[config.mk]
export PLATFORM = asap7
export DESIGN_NAME = mul_bus_master_flat
export DESIGN_NICKNAME = d
export VERILOG_FILES = /design/src/rtl/mul_pkg.sv /design/src/rtl/mul_bus_master_if.sv /design/src/rtl/mul_tmo_cnt.sv /design/src/rtl/mul_bus_master.sv /design/src/flat_wrapper.sv
export SDC_FILE = /design/constraint.sdc
export NUM_CORES = 1
export LEC_CHECK = 0
export BUFFER_PORTS_ARGS = -buffer_cell BUFx2_ASAP7_75t_R
export CORE_MARGIN = 3
export CORE_UTILIZATION = 41
export CORNER = TC
export DETAILED_ROUTE_END_ITERATION = 12
export SLEW_MARGIN = 20
export SYNTH_ARGS = -nofsm -noshare
export SYNTH_HDL_FRONTEND = slang
export SYNTH_SLANG_ARGS = --single-unit
[constraint.sdc]
# times in ps, capacitances in fF
create_clock -name clk -period 274 [get_ports clk]
set_input_delay 27.4 -clock clk [delete_from_list [all_inputs] [get_ports clk]]
set_output_delay 27.4 -clock clk [all_outputs]
set_load 1 [all_outputs]
[src/rtl/mul_pkg.sv]
// Shared definitions for the multiplier bus master: FSM state encoding,
// default parameter values and a small state-classification helper.
package mul_pkg;

  typedef enum logic [2:0] {
    ST_INIT = 3'd0,  // multiplier held in clear
    ST_IDLE = 3'd1,  // waiting for an operand pair
    ST_WR0  = 3'd2,  // writing operand 0
    ST_WR1  = 3'd3,  // writing operand 1
    ST_RD   = 3'd4,  // reading the product
    ST_OUT  = 3'd5   // presenting the product downstream
  } state_e;

  localparam int SZIN_DEF     = 8;
  localparam int TMO_DEF      = 16;
  localparam int INIT_CYC_DEF = 2;

  // True for the states that drive a multiplier bus phase and are timed.
  function automatic logic is_bus_phase(input state_e s);
    return s inside {ST_WR0, ST_WR1, ST_RD};
  endfunction

endpackage

[src/rtl/mul_bus_master_if.sv]
// Multiplier bus between the master and an external multiplier.
//   mul_sel     select to multiplier
//   mul_wrt     1 = operand write, 0 = result read
//   mul_nres    active-low clear
//   mul_addr_b  operand address (0 = operand 0, 1 = operand 1)
//   mul_wdata   operand write data
//   mul_rdata   product returned by the multiplier (2*SZin-1 bits)
//   mul_ready   multiplier has completed the current phase
interface mul_bus_master_if import mul_pkg::*; #(
  parameter int SZin = SZIN_DEF
) ();

  logic              mul_sel;
  logic              mul_wrt;
  logic              mul_nres;
  logic              mul_addr_b;
  logic [SZin-1:0]   mul_wdata;
  logic [2*SZin-2:0] mul_rdata;
  logic              mul_ready;

  modport master (
    output mul_sel, mul_wrt, mul_nres, mul_addr_b, mul_wdata,
    input  mul_rdata, mul_ready
  );

  modport slave (
    input  mul_sel, mul_wrt, mul_nres, mul_addr_b, mul_wdata,
    output mul_rdata, mul_ready
  );

endinterface

[src/rtl/mul_tmo_cnt.sv]
// Per-phase timeout counter.
//   clk, res  clock / async active-high reset
//   clr       restart the count (has priority over en)
//   en        a timed bus phase is in progress
//   expired   current cycle is the TMO-th cycle of the phase
// The count equals the number of completed cycles in the phase, so expired
// is raised during the last allowed cycle; a ready in that same cycle still
// wins because the FSM checks ready before expired.
module mul_tmo_cnt #(
  parameter int TMO = 16
) (
  input  logic clk,
  input  logic res,
  input  logic clr,
  input  logic en,
  output logic expired
);

  localparam int CW = $clog2(TMO + 1);

  logic [CW-1:0] cnt;

  always_ff @(posedge clk or posedge res) begin
    if (res)                 cnt <= '0;
    else if (clr)            cnt <= '0;
    else if (en && !expired) cnt <= cnt + 1'b1;
  end

  assign expired = en && (cnt == CW'(TMO - 1));

endmodule

[src/rtl/mul_bus_master.sv]
// Bus master that feeds operand pairs to an external multiplier and returns
// the product on a valid/ready stream.
//   clk, res                       clock / async active-high reset
//   in_valid, in_ready, in_a, in_b operand pair stream (two's complement)
//   out_valid, out_ready, out_data product stream (2*SZin-1 bits, as delivered)
//   out_err                        one-cycle pulse: a bus phase timed out
//   bus                            multiplier bus (master side)
// Sequence per pair: WR0 (operand 0), WR1 (operand 1), RD (product), OUT.
// A phase that sees no mul_ready within TMO cycles drops the pair and sends
// the multiplier back through a clear sequence.
module mul_bus_master import mul_pkg::*; #(
  parameter int SZin     = SZIN_DEF,
  parameter int TMO      = TMO_DEF,
  parameter int INIT_CYC = INIT_CYC_DEF
) (
  input  logic              clk,
  input  logic              res,
  input  logic              in_valid,
  output logic              in_ready,
  input  logic [SZin-1:0]   in_a,
  input  logic [SZin-1:0]   in_b,
  output logic              out_valid,
  input  logic              out_ready,
  output logic [2*SZin-2:0] out_data,
  output logic              out_err,
  mul_bus_master_if.master  bus
);

  localparam int ICW = (INIT_CYC > 1) ? $clog2(INIT_CYC) : 1;

  state_e          state;
  logic [ICW-1:0]  icnt;
  logic [SZin-1:0] a_q, b_q;
  logic            in_phase, tmo_clr, expired;

  // Any completed phase restarts the count, so each WR0/WR1/RD entry
  // begins from zero.
  assign in_phase = is_bus_phase(state);
  assign tmo_clr  = !in_phase || bus.mul_ready;

  mul_tmo_cnt #(.TMO(TMO)) u_tmo (
    .clk     (clk),
    .res     (res),
    .clr     (tmo_clr),
    .en      (in_phase),
    .expired (expired)
  );

  // Write data follows the registered operand address, so it only changes
  // at the same edges as the rest of the bus.
  assign bus.mul_wdata = bus.mul_addr_b ? b_q : a_q;

  always_ff @(posedge clk or posedge res) begin
    if (res) begin
      state          <= ST_INIT;
      icnt           <= '0;
      a_q            <= '0;
      b_q            <= '0;
      in_ready       <= 1'b0;
      out_valid      <= 1'b0;
      out_err        <= 1'b0;
      out_data       <= '0;
      bus.mul_sel    <= 1'b0;
      bus.mul_wrt    <= 1'b0;
      bus.mul_nres   <= 1'b0;
      bus.mul_addr_b <= 1'b0;
    end else begin
      out_err <= 1'b0;
      case (state)
        ST_INIT: begin
          bus.mul_sel  <= 1'b1;
          bus.mul_nres <= 1'b0;
          if (icnt == ICW'(INIT_CYC - 1)) begin
            state        <= ST_IDLE;
            icnt         <= '0;
            bus.mul_sel  <= 1'b0;
            bus.mul_nres <= 1'b1;
            in_ready     <= 1'b1;
          end else begin
            icnt <= icnt + 1'b1;
          end
        end

        ST_IDLE: begin
          if (in_valid) begin
            a_q            <= in_a;
            b_q            <= in_b;
            in_ready       <= 1'b0;
            state          <= ST_WR0;
            bus.mul_sel    <= 1'b1;
            bus.mul_wrt    <= 1'b1;
            bus.mul_addr_b <= 1'b0;
          end
        end

        ST_WR0, ST_WR1, ST_RD: begin
          if (bus.mul_ready) begin
            case (state)
              ST_WR0: begin
                state          <= ST_WR1;
                bus.mul_addr_b <= 1'b1;
              end
              ST_WR1: begin
                state          <= ST_RD;
                bus.mul_wrt    <= 1'b0;
                bus.mul_addr_b <= 1'b0;
              end
              default: begin
                state       <= ST_OUT;
                out_data    <= bus.mul_rdata;
                out_valid   <= 1'b1;
                bus.mul_sel <= 1'b0;
              end
            endcase
          end else if (expired) begin
            // Drop the pair and re-clear the multiplier.
            state          <= ST_INIT;
            icnt           <= '0;
            out_err        <= 1'b1;
            bus.mul_sel    <= 1'b1;
            bus.mul_wrt    <= 1'b0;
            bus.mul_nres   <= 1'b0;
            bus.mul_addr_b <= 1'b0;
          end
        end

        ST_OUT: begin
          if (out_ready) begin
            state     <= ST_IDLE;
            out_valid <= 1'b0;
            in_ready  <= 1'b1;
          end
        end

        default: begin
          state <= ST_INIT;
          icnt  <= '0;
        end
      endcase
    end
  end

endmodule

[src/flat_wrapper.sv]
// flat-port wrapper written by rule: the top's interface ports become plain ports
module mul_bus_master_flat import mul_pkg::*;
#(
  parameter int SZin     = SZIN_DEF,
  parameter int TMO      = TMO_DEF,
  parameter int INIT_CYC = INIT_CYC_DEF
)
  (clk, res, in_valid, in_ready, in_a, in_b, out_valid, out_ready, out_data, out_err, bus_mul_sel, bus_mul_wrt, bus_mul_nres, bus_mul_addr_b, bus_mul_wdata, bus_mul_rdata, bus_mul_ready);
  mul_bus_master_if #(.SZin(SZin)) bus_i ();
  input  logic clk;
  input  logic res;
  input  logic in_valid;
  output logic in_ready;
  input  logic [SZin-1:0] in_a;
  input  logic [SZin-1:0] in_b;
  output logic out_valid;
  input  logic out_ready;
  output logic [2*SZin-2:0] out_data;
  output logic out_err;
  output wire logic [$bits(bus_i.mul_sel)-1:0] bus_mul_sel;
  output wire logic [$bits(bus_i.mul_wrt)-1:0] bus_mul_wrt;
  output wire logic [$bits(bus_i.mul_nres)-1:0] bus_mul_nres;
  output wire logic [$bits(bus_i.mul_addr_b)-1:0] bus_mul_addr_b;
  output wire logic [$bits(bus_i.mul_wdata)-1:0] bus_mul_wdata;
  input wire logic [$bits(bus_i.mul_rdata)-1:0] bus_mul_rdata;
  input wire logic [$bits(bus_i.mul_ready)-1:0] bus_mul_ready;
  assign bus_mul_sel = bus_i.mul_sel;
  assign bus_mul_wrt = bus_i.mul_wrt;
  assign bus_mul_nres = bus_i.mul_nres;
  assign bus_mul_addr_b = bus_i.mul_addr_b;
  assign bus_mul_wdata = bus_i.mul_wdata;
  assign bus_i.mul_rdata = bus_mul_rdata;
  assign bus_i.mul_ready = bus_mul_ready;
  mul_bus_master #(.SZin(SZin), .TMO(TMO), .INIT_CYC(INIT_CYC)) u_core (.clk(clk), .res(res), .in_valid(in_valid), .in_ready(in_ready), .in_a(in_a), .in_b(in_b), .out_valid(out_valid), .out_ready(out_ready), .out_data(out_data), .out_err(out_err), .bus(bus_i));
endmodule
==> impl_metrics.env, run 1 <==
export IMPL_status="finished, final reports clean"
export IMPL_finalClockSkew_ps=4.773
export IMPL_ys_ff_latch=47
export IMPL_port_buffers=65
export IMPL_dr_pass1_iters=3
export IMPL_clock_fmax_mhz=3831
export IMPL_rsz0062_at_grt="false"
export IMPL_clockRootBuffer="BUFx2"
export IMPL_multi_input_area_um2=14.61
export IMPL_powerDensity_nw_per_um2=21510
export IMPL_wl_um=839
export IMPL_path_class="reg -> reg"
export IMPL_maxCapViolCount=0
export IMPL_synthCells=240
export IMPL_synth_area_um2=34.89
export IMPL_synth_cell_types=27
export IMPL_drive_gt1_frac=0.5262
export IMPL_regArea_um2=17.82
export IMPL_tns_ps=0
export IMPL_critPathMaxFanout=5
export IMPL_cts_tree="done"
export IMPL_endpoint_kind="register"
export IMPL_slowest_stage="DFFASRHQNx1"
export IMPL_core_area_um2=81.79
export IMPL_required_ps=312
export IMPL_io_pins=66
export IMPL_fin_ws_ps=12.99
export IMPL_worstMarginPinSlew_ps=209.4
export IMPL_placementRows=33
export IMPL_die_y_um=15.22
export IMPL_routabilityCongestion=0.5287
export IMPL_num_fill_cells=472
export IMPL_areaGrowthSynthToFinish_pct=36.77
export IMPL_setup_viol=0
export IMPL_leakagePower_uw=0.03457
export IMPL_crit_top_cell="OR4x1"
export IMPL_r2r_slack_ps=13
export IMPL_dieWidth_um=15.22
export IMPL_vias_per_cell=5.769
export IMPL_ys_top_cells_by_area="DFFASRHQNx1, OA21x2, NAND2x1"
export IMPL_synth_most_common_cell="DFFASRHQNx1"
export IMPL_period_minus_slack_ps=261.0
export IMPL_power_uw=1026
export IMPL_clk_latency_ps=55
export IMPL_worstPathCellList="OR4x1, OR2x2, OA211x2, OR4x1, OAI21x1"
export IMPL_path_clk_slew_ps=40
export IMPL_synth_top_area_frac=0.5107
export IMPL_syn_area_per_cell_um2=0.1454
export IMPL_synth_warnings=1
export IMPL_numCtsBuffers=5
export IMPL_dpl_hpwl_um=610.7
export IMPL_grt_usage=0.04261
export IMPL_fin_crit_sh=0.9526
export IMPL_die_area_um2=231.8
export IMPL_crit_family="simple AND/OR/NAND/NOR gates"
export IMPL_cts_sinks=47
export IMPL_max_stage_delay_ps=70
export IMPL_final_area_um2=47.72
export IMPL_n_antenna_cell=0
export IMPL_routedWlPerCell_um=1.797
export IMPL_initial_core_util=0.4266
export IMPL_drtAntennaViolNets=0
export IMPL_slew_violations=0
export IMPL_synth_top_area_cell="DFFASRHQNx1"
export IMPL_vias=2694
export IMPL_dpl_worst_slack_ps=18.51
export IMPL_grt_max_degree=48
export IMPL_ir_worst_vdd_mv=6.766
export IMPL_post_cts_setup_buffers=0
export IMPL_startpoint_type="register"
export IMPL_ys_flop_type="DFFASRHQNx1"
export IMPL_slew_headroom=0.3457
export IMPL_h_tree_depth=2
export IMPL_yosysSeqAreaShare=0.5107
export IMPL_grt_pass1_wl_um=1254
export IMPL_drt_iter0_drc=28
export IMPL_hold_viol_final=0
export IMPL_dpl_instance_area_um2=43.92
export IMPL_arrival_ps=299
export IMPL_grt_pass1_vias=2369
export IMPL_async_flop_share=1.000
export IMPL_nets=437
export IMPL_drcViolationCount=0
export IMPL_cp_buffers_inverters=0
export IMPL_hold_class="in -> reg"
export IMPL_clockBufferDepth=2
export IMPL_grt_remaining_overflow=0
export IMPL_synth_common_cells="DFFASRHQNx1, OA21x2, INVx1"
## cell usage in the layout, fill, tap and decap left out
| cell | synthesis | final |
|---|---|---|
| XOR2x2 | 2 | 2 |
| AOI22x1 | 1 | 1 |
| OA211x2 | 4 | 4 |
| BUFx3 | 3 | 11 |
| INVx1 | 33 | 32 |
| BUFx10 | 0 | 1 |
| AO22x1 | 1 | 1 |
| OA21x2 | 43 | 43 |
| BUFx6f | 0 | 2 |
| NOR3x1 | 1 | 1 |
| AND2x2 | 13 | 13 |
| AND4x1 | 3 | 3 |
| BUFx2 | 9 | 112 |
| OAI22x1 | 2 | 2 |
| OA22x2 | 1 | 1 |
| AO21x1 | 7 | 7 |
| NAND2x1 | 19 | 19 |
| OAI21x1 | 2 | 2 |
| DFFASRHQNx1 | 47 | 47 |
| NOR2x1 | 5 | 5 |
| TIEHIx1 | 1 | 47 |
| OR2x2 | 17 | 17 |
| BUFx8 | 0 | 1 |
| OR3x1 | 5 | 5 |
| OR4x1 | 4 | 4 |
| AOI21x1 | 10 | 10 |
| MAJx2 | 2 | 2 |
| AND3x1 | 3 | 3 |
| AO221x1 | 1 | 1 |
| INVx2 | 1 | 2 |
## routing by layer
metal | routed length (um) | part of all wire | vias to the layer above | GRT usage
M1 | - | - | 1054 | -
M2 | 332 | 0.40 | 1467 | 0.09403
M3 | 350 | 0.42 | 127 | 0.07172
M4 | 81 | 0.097 | 46 | 0.02129
M5 | 74 | 0.088 | 0 | 0.02405
M6 | 0 | 0 | 0 | 0
M7 | 0 | 0 | - | 0
## per-stage QoR
step,std cells,hold slack (ps),util
6_report,467,4.264,0.5834
5_1_grt,467,0.1385,0.5834
4_1_cts,448,0.2331,0.5665
3_5_place_dp,418,54.86,0.5369
3_3_place_gp,418,54.70,0.5369
2_1_floorplan,286,38.07,-
## cell type report
type,instances,area share
well taps,66,0.04033
repair buffers,120,0.1897
flip-flops and latches,47,0.3734
clock buffers,7,0.01558
tie cells,47,0.04308
multi-input cells,146,0.3061
inverters,34,0.03178
## state kept, by name, summed over array words and instances, names as in the netlist
register	flops
u_core.bus.mul_wrt	1
u_core.state	3
u_core.out_err	1
u_core.u_tmo.cnt	5
u_core.out_valid	1
u_core.bus.mul_nres	1
u_core.in_ready	1
u_core.out_data	15
u_core.b_q	8
u_core.bus.mul_sel	1
u_core.icnt	1
u_core.a_q	8
u_core.bus.mul_addr_b	1
## where the power goes
group	internal (uW)	switching [uW]	leakage, uW
Clock	46.2	61.1	0.000887
Sequential	322	50.8	0.00833
Combinational	295	250	0.0254
## logic make-up (layout without fill, tap and decap cells)
group                    Yosys count  after routing  synth area share
XOR/XNOR                           2              2          0.009193
AND/OR/NAND/NOR                   70             70            0.1805
adder cells (fa/ha/maj)            2              2          0.007522
other                              1             47          0.001254
AO/OA/AOI/OAI                     72             72            0.2215
flip-flops                        47             47            0.5107
buffers and inverters             46            161           0.06937
## worst paths after layout
check,cells past startpoint,startpoint,endpoint
min in group asynchronous,2,res,u_core.b_q[0]$_DFFE_PP0P_
hold reg to reg,1,u_core.bus.mul_nres$_DFFE_PP0P_,u_core.bus.mul_nres$_DFFE_PP0P_
setup reg to reg,5,u_core.u_tmo.cnt[3]$_DFFE_PP0P_,u_core.state[0]$_DFFE_PP0P_
hold / removal,3,in_b[7],u_core.b_q[7]$_DFFE_PP0P_
setup / recovery,5,u_core.u_tmo.cnt[3]$_DFFE_PP0P_,u_core.state[0]$_DFFE_PP0P_
max in group asynchronous,2,res,u_core.out_data[5]$_DFFE_PP0P_
## worst register-to-register path: stages, from the launching register on
cell and delay (ps):
DFFASRHQNx1 70, OR4x1 49, OR2x2 29, OA211x2 44, OR4x1 43, OAI21x1 10
## timing repair
item,4_1_cts,5_1_grt
hold endpoints to repair,23,19
hold buffers,23,19
gates resized for setup,0,0
No activity file was read; power rests on OpenSTA's default activity.
==> run 2, diff against run 1 <==
Settings changed: CORE_MARGIN 3 to 1.2.
==> run 2 against run 1 <==
Register-to-register slack is essentially flat; sequential share of layout area is 0.44 points lower; global-route usage increased by 2.4 points; flip-flop and latch count unchanged; clock power barely moved; clock-buffer cell count shrank 1; final area is 1.2% higher; final cell count increased by 1.9%; sequential power barely moved.
==> impl_metrics.env, run 2 (synthesis results as in run 1) <==
export IMPL_clock_fmax_mhz=3832
export IMPL_n_antenna_cell=0
export IMPL_p_sw_frac=0.3574
export IMPL_wl_m3_um=328
export IMPL_numCtsBuffers=5
export IMPL_dpl_hpwl_um=497.4
export IMPL_finalClockSkew_ps=6.997
export IMPL_regMostFlops="u_core.out_data"
export IMPL_arrival_ps=300
export IMPL_io_pins=66
export IMPL_grt_usage=0.06670
export IMPL_drcViolationCount=0
export IMPL_layout_common_cells="BUFx2, DFFASRHQNx1, TIEHIx1"
export IMPL_cp_buffers_inverters=0
export IMPL_worstPathCellList="OR4x1, OR2x2, OA211x2, OR4x1, OAI21x1"
export IMPL_port_buffers=65
export IMPL_p_switching_uw=364.6
export IMPL_clockPowerShare=0.104
export IMPL_dr_wl_m4_um=57
export IMPL_path_class="reg -> reg"
export IMPL_crit_top_cell="OR4x1"
export IMPL_vias=2769
export IMPL_cts_tree="done"
export IMPL_clockBufferDepth=2
export IMPL_grt_max_degree=48
export IMPL_grt_pass1_wl_um=1198
export IMPL_period_minus_slack_ps=261.0
export IMPL_grt_remaining_overflow=0
export IMPL_fin_crit_sh=0.9524
export IMPL_setup_viol=0
export IMPL_final_util=0.5904
export IMPL_final_common_cell="BUFx2"
export IMPL_required_ps=313
export IMPL_die_area_um2=135.1
export IMPL_largest_register_ffs=15
export IMPL_seqPwrFrac=0.365
export IMPL_drtAntennaViolNets=0
export IMPL_crit_family="simple AND/OR/NAND/NOR gates"
export IMPL_routabilityCongestion=0.5168
export IMPL_leakagePower_uw=0.03527
export IMPL_m2_length_um=296
export IMPL_status="finished, final reports clean"
export IMPL_initial_core_util=0.4266
export IMPL_rsz0062_at_grt="false"
export IMPL_startpoint_type="register"
export IMPL_cts_sinks=47
export IMPL_hold_class="in -> reg"
export IMPL_dr_pass1_iters=2
export IMPL_whs_ps=7.884
export IMPL_ir_worst_vdd_mv=5.970
export IMPL_p_int_uw=655.4
export IMPL_grt_pass1_vias=2646
export IMPL_clockRootBuffer="BUFx2"
export IMPL_slew_violations=0
export IMPL_hold_viol_final=0
export IMPL_combPwrFrac=0.531
export IMPL_wl_um=722
export IMPL_slew_headroom=0.3551
export IMPL_core_area_um2=81.79
export IMPL_critPathMaxFanout=5
export IMPL_h_tree_depth=2
export IMPL_dieWidth_um=11.62
export IMPL_max_stage_delay_ps=70
export IMPL_reg_top3="u_core.out_data (15), u_core.a_q (8), u_core.b_q (8)"
export IMPL_fin_ws_ps=13.04
export IMPL_slowest_stage="DFFASRHQNx1"
export IMPL_die_y_um=11.62
export IMPL_tns_ps=0
export IMPL_maxCapViolCount=0
export IMPL_path_clk_slew_ps=46
export IMPL_drive_gt1_frac=0.5390
export IMPL_nets=445
export IMPL_drt_iter0_drc=90
export IMPL_clk_latency_ps=57
export IMPL_placementRows=33
export IMPL_vias_per_cell=5.817
export IMPL_areaGrowthSynthToFinish_pct=38.40
export IMPL_dpl_worst_slack_ps=15.59
export IMPL_routedWlPerCell_um=1.517
export IMPL_powerDensity_nw_per_um2=21120
export IMPL_endpoint_kind="register"
export IMPL_worstMarginPinSlew_ps=206.4
## run 2: area by class of cell
class	instances	area, um^2
clock buffers	6	0.5686
clock inverters	2	0.1750
fillers	475	33.50
inverters	34	1.531
multi-input cells	146	14.61
flip-flops and latches	47	17.82
well taps	66	1.925
tie cells	47	2.056
repair buffers	128	9.608
## run 2: through the flow
| stage | power, uW | std cells | area [um^2] |
|---|---|---|---|
| after floorplan | 779.9 | 286 | 36.90 |
| after global placement | 909.6 | 420 | 44.03 |
| after detailed placement | 911.6 | 420 | 44.03 |
| after CTS | 1025 | 474 | 48.13 |
| after global routing | 1067 | 476 | 48.29 |
| final | 1020 | 476 | 48.29 |
## run 2: worst min-delay path, cell delays in order
cell	delay [ps]
BUFx2	13
BUFx2	17
AOI21x1	9
OA21x2	23
## run 2: final timing paths
| check | startpoint | to | slack, ps | depth (start not counted) |
|---|---|---|---|---|
| max | u_core.u_tmo.cnt[3]$_DFFE_PP0P_ | u_core.state[0]$_DFFE_PP0P_ | 13 | 5 |
| min | out_ready | u_core.out_valid$_DFFE_PP0P_ | 8 | 4 |
| max reg2reg | u_core.u_tmo.cnt[3]$_DFFE_PP0P_ | u_core.state[0]$_DFFE_PP0P_ | 13 | 5 |
| min reg2reg | u_core.bus.mul_nres$_DFFE_PP0P_ | u_core.bus.mul_nres$_DFFE_PP0P_ | 58 | 1 |
| max in group asynchronous | res | u_core.in_ready$_DFFE_PP0P_ | 218 | 2 |
| min in group asynchronous | res | u_core.out_data[11]$_DFFE_PP0P_ | 11 | 2 |
## run 2: what timing repair did
item	4_1_cts	5_1_grt
setup buffers	0	0
gates resized for setup	0	1
endpoints found under the setup margin	0	1
endpoints found under the hold margin	30	2
hold buffers	46	2
## run 2: per-layer routing
| metal | track usage | part of all wire |
|---|---|---|
| M2 | 0.1613 | 0.41 |
| M3 | 0.1229 | 0.45 |
| M4 | 0.02030 | 0.079 |
| M5 | 0.02428 | 0.054 |
| M6 | 0 | 0 |
| M7 | 0 | 0 |
## run 2: power by group through the flow
| stage | clock, uW | combinational, uW | sequential, uW |
|---|---|---|---|
| 2_1_floorplan | 0 | 400 | 380 |
| 3_3_place_gp | 0 | 530 | 380 |
| 3_5_place_dp | 0 | 531 | 381 |
| 4_1_cts | 108 | 545 | 373 |
| 5_1_grt | 114 | 574 | 378 |
| 6_report | 106 | 541 | 372 |
==> run 3, diff against run 2 <==
Settings changed: CAP_MARGIN from default to 15, SYNTH_HIERARCHICAL from default to 1, SYNTH_MINIMUM_KEEP_SIZE from default to 0.
==> run 3 against run 2 <==
The run now ends with negative setup slack unresolved; final cell count grew 6.9%; sequential power grew 2%; area after synthesis grew 2.9%; final area grew 6.9%; clock skew shrank 0.86 ps; maximum frequency shrank 19%; worst setup slack lost 63 ps; clock power is essentially flat; global-route usage shrank 0.055 points; flip-flop and latch count is the same; sequential share of layout area shrank 2.4 points.
==> impl_metrics.env, run 3 <==
export IMPL_status="finished, violations left"
export IMPL_violations="negative setup slack"
export IMPL_setup_viol=8
export IMPL_clockBufferDepth=2
export IMPL_hold_class="in -> async"
export IMPL_synth_cell_types=33
export IMPL_grt_busiest_layer="M2"
export IMPL_drive_gt1_frac=0.5170
export IMPL_core_area_um2=85.26
export IMPL_dpl_hpwl_um=516.9
export IMPL_powerDensity_nw_per_um2=21760
export IMPL_drt_iter0_drc=81
export IMPL_endpoint_kind="register"
export IMPL_required_ps=315
export IMPL_ys_top_cells_by_area="DFFASRHQNx1, OA21x2, NAND2x1"
export IMPL_cp_depth=9
export IMPL_dieWidth_um=11.76
export IMPL_path_class="reg -> reg"
export IMPL_max_stage_delay_ps=71
export IMPL_fin_ws_ps=-50.06
export IMPL_die_area_um2=138.2
export IMPL_startpoint_type="register"
export IMPL_synthCells=248
export IMPL_reg2reg_from="u_core/state[1]$_DFFE_PP0P_"
export IMPL_n_antenna_cell=0
export IMPL_grt_pass1_vias=2878
export IMPL_ir_worst_vdd_mv=5.012
export IMPL_die_y_um=11.76
export IMPL_grt_pass1_wl_um=1218
export IMPL_regMostFlops="u_core/out_data"
export IMPL_ys_flop_type="DFFASRHQNx1"
export IMPL_layout_common_cells="BUFx2, DFFASRHQNx1, TIEHIx1"
export IMPL_worstMarginPinSlew_ps=189.4
export IMPL_grt_usage=0.06615
export IMPL_grt_remaining_overflow=0
export IMPL_synth_warnings=34
export IMPL_final_util=0.6053
export IMPL_path_clk_slew_ps=44
export IMPL_routabilityCongestion=0.5124
export IMPL_synth_area_um2=35.90
export IMPL_grt_util_m2=0.1418
export IMPL_critPathMaxFanout=5
export IMPL_cts_sinks=47
export IMPL_arrival_ps=365
export IMPL_synth_common_cells="DFFASRHQNx1, NAND2x1, OA21x2"
export IMPL_drtAntennaViolNets=0
export IMPL_cts_tree="done"
export IMPL_io_pins=66
export IMPL_synth_top_area_cell="DFFASRHQNx1"
export IMPL_vias_per_cell=5.605
export IMPL_m2_length_um=288
export IMPL_syn_area_per_cell_um2=0.1447
export IMPL_r2r_slack_ps=-50
export IMPL_cp_startpoint="u_core/state[1]$_DFFE_PP0P_"
export IMPL_largest_register_ffs=15
export IMPL_finalClockSkew_ps=6.133
export IMPL_clk_latency_ps=57
export IMPL_clock_fmax_mhz=3086
export IMPL_wl_um=748
export IMPL_numCtsBuffers=5
export IMPL_grt_max_degree=43
export IMPL_crit_path_end="u_core/bus.mul_addr_b$_DFFE_PP0P_"
export IMPL_reg_top3="u_core/out_data (15), u_core/a_q (8), u_core/b_q (8)"
export IMPL_num_fill_cells=518
export IMPL_yosysSeqAreaShare=0.4963
export IMPL_grt_use_m4=0.01862
export IMPL_slowest_stage="DFFASRHQNx1"
export IMPL_async_flop_share=1.000
export IMPL_slew_violations=0
export IMPL_synth_most_common_cell="DFFASRHQNx1"
export IMPL_wl_m3_um=374
export IMPL_leakagePower_uw=0.03840
export IMPL_reg2reg_to="u_core/bus.mul_addr_b$_DFFE_PP0P_"
export IMPL_crit_family="simple AND/OR/NAND/NOR gates"
export IMPL_vias=2853
export IMPL_nets=476
export IMPL_ys_ff_latch=47
export IMPL_dp_cells=433
export IMPL_reg2regPathDepth=9
export IMPL_areaGrowthSynthToFinish_pct=43.79
export IMPL_dr_wl_m4_um=47
export IMPL_whs_ps=4.309
export IMPL_dr_pass1_iters=3
export IMPL_cp_buffers_inverters=0
export IMPL_fin_crit_sh=1.183
export IMPL_port_buffers=65
export IMPL_layout_cells_non_filler=509
export IMPL_synth_top_area_frac=0.4963
export IMPL_slew_headroom=0.4082
export IMPL_final_common_cell="BUFx2"
export IMPL_grt_use_m3=0.1400
export IMPL_placementRows=34
export IMPL_period_minus_slack_ps=324.1
export IMPL_hold_viol_final=0
export IMPL_tns_ps=-227.7
export IMPL_rsz0062_at_grt="true"
export IMPL_worstPathCellList="AND2x2, AND2x4, AO21x1, AND3x1, AND3x2, OR4x1, AND3x4, OA211x2, OAI22x1"
export IMPL_drcViolationCount=0
export IMPL_maxCapViolCount=0
export IMPL_clockRootBuffer="BUFx2"
export IMPL_h_tree_depth=2
export IMPL_initial_core_util=0.4210
export IMPL_routedWlPerCell_um=1.470
==> run 3: through the flow <==
step / setup WS (ps) / instance area, um^2 / power (uW)
after floorplan: -84.62 / 37.92 / 839.2
after global placement: -43.21 / 45.45 / 986.7
after detailed placement: -46.66 / 45.45 / 989.5
after CTS: -51.37 / 50.42 / 1111
after global routing: -58.56 / 51.61 / 1174
final: -50.06 / 51.61 / 1123
==> run 3: layout make-up <==
cell class / instances / area (um^2) / area share
Multi-Input combinational cell: 151 / 15.50 / 0.3003
Timing Repair Buffer: 153 / 11.87 / 0.2299
Tap cell: 68 / 1.983 / 0.03842
Tie cell: 47 / 2.056 / 0.03983
Clock inverter: 2 / 0.1750 / 0.003390
Inverter: 35 / 1.648 / 0.03192
Sequential cell: 47 / 17.82 / 0.3452
Clock buffer: 6 / 0.5686 / 0.01102
==> run 3: worst min-delay path by stage <==
stage	startpoint	end	slack (ps)	depth (start not counted)
CTS	in_b[6]	u_core/b_q[6]$_DFFE_PP0P_	0.01	3
finish	res	u_core/u_tmo/cnt[2]$_DFFE_PP0P_	4	4
detailed placement	res	u_core/u_tmo/cnt[3]$_DFFE_PP0P_	39	2
global placement	res	u_core/u_tmo/cnt[2]$_DFFE_PP0P_	39	2
global route	res	u_core/u_tmo/cnt[2]$_DFFE_PP0P_	2	4
floorplan	res	u_core/u_tmo/cnt[0]$_DFFE_PP0P_	17	1
==> run 3: per-layer routing <==
metal	vias to the layer above	share of wire
M1	1147	-
M5	0	0.049
M2	1537	0.39
M6	0	0
M3	121	0.50
M4	48	0.063
M7	-	0
==> run 3: worst min-delay path: cells and delay by family <==
kind                   cells  cell delay (ps)
buffers and inverters      4               70
==> run 3: what timing repair did <==
action	in CTS	in global routing
resized for setup	3	6
hold buffers	55	9
pin swaps	5	10
endpoints found under the setup margin	32	42
hold endpoints to repair	37	9
cloned	0	2
setup buffers	0	2
==> run 3: power breakdown <==
part	internal, uW	leakage, uW	switching, uW
Clock	37.6	0.000853	68.0
Combinational	355	0.0291	283
Sequential	318	0.00843	61.3
Total	710	0.0384	413
==> run 3: logic make-up after synthesis <==
| family | Yosys count | share of synthesized area |
|---|---|---|
| flip-flops | 47 | 0.4963 |
| buffers and inverters | 48 | 0.07920 |
| AO/OA/AOI/OAI | 73 | 0.2218 |
| AND/OR/NAND/NOR | 77 | 0.1966 |
| other | 2 | 0.002437 |
| adder cells (fa/ha/maj) | 1 | 0.003656 |
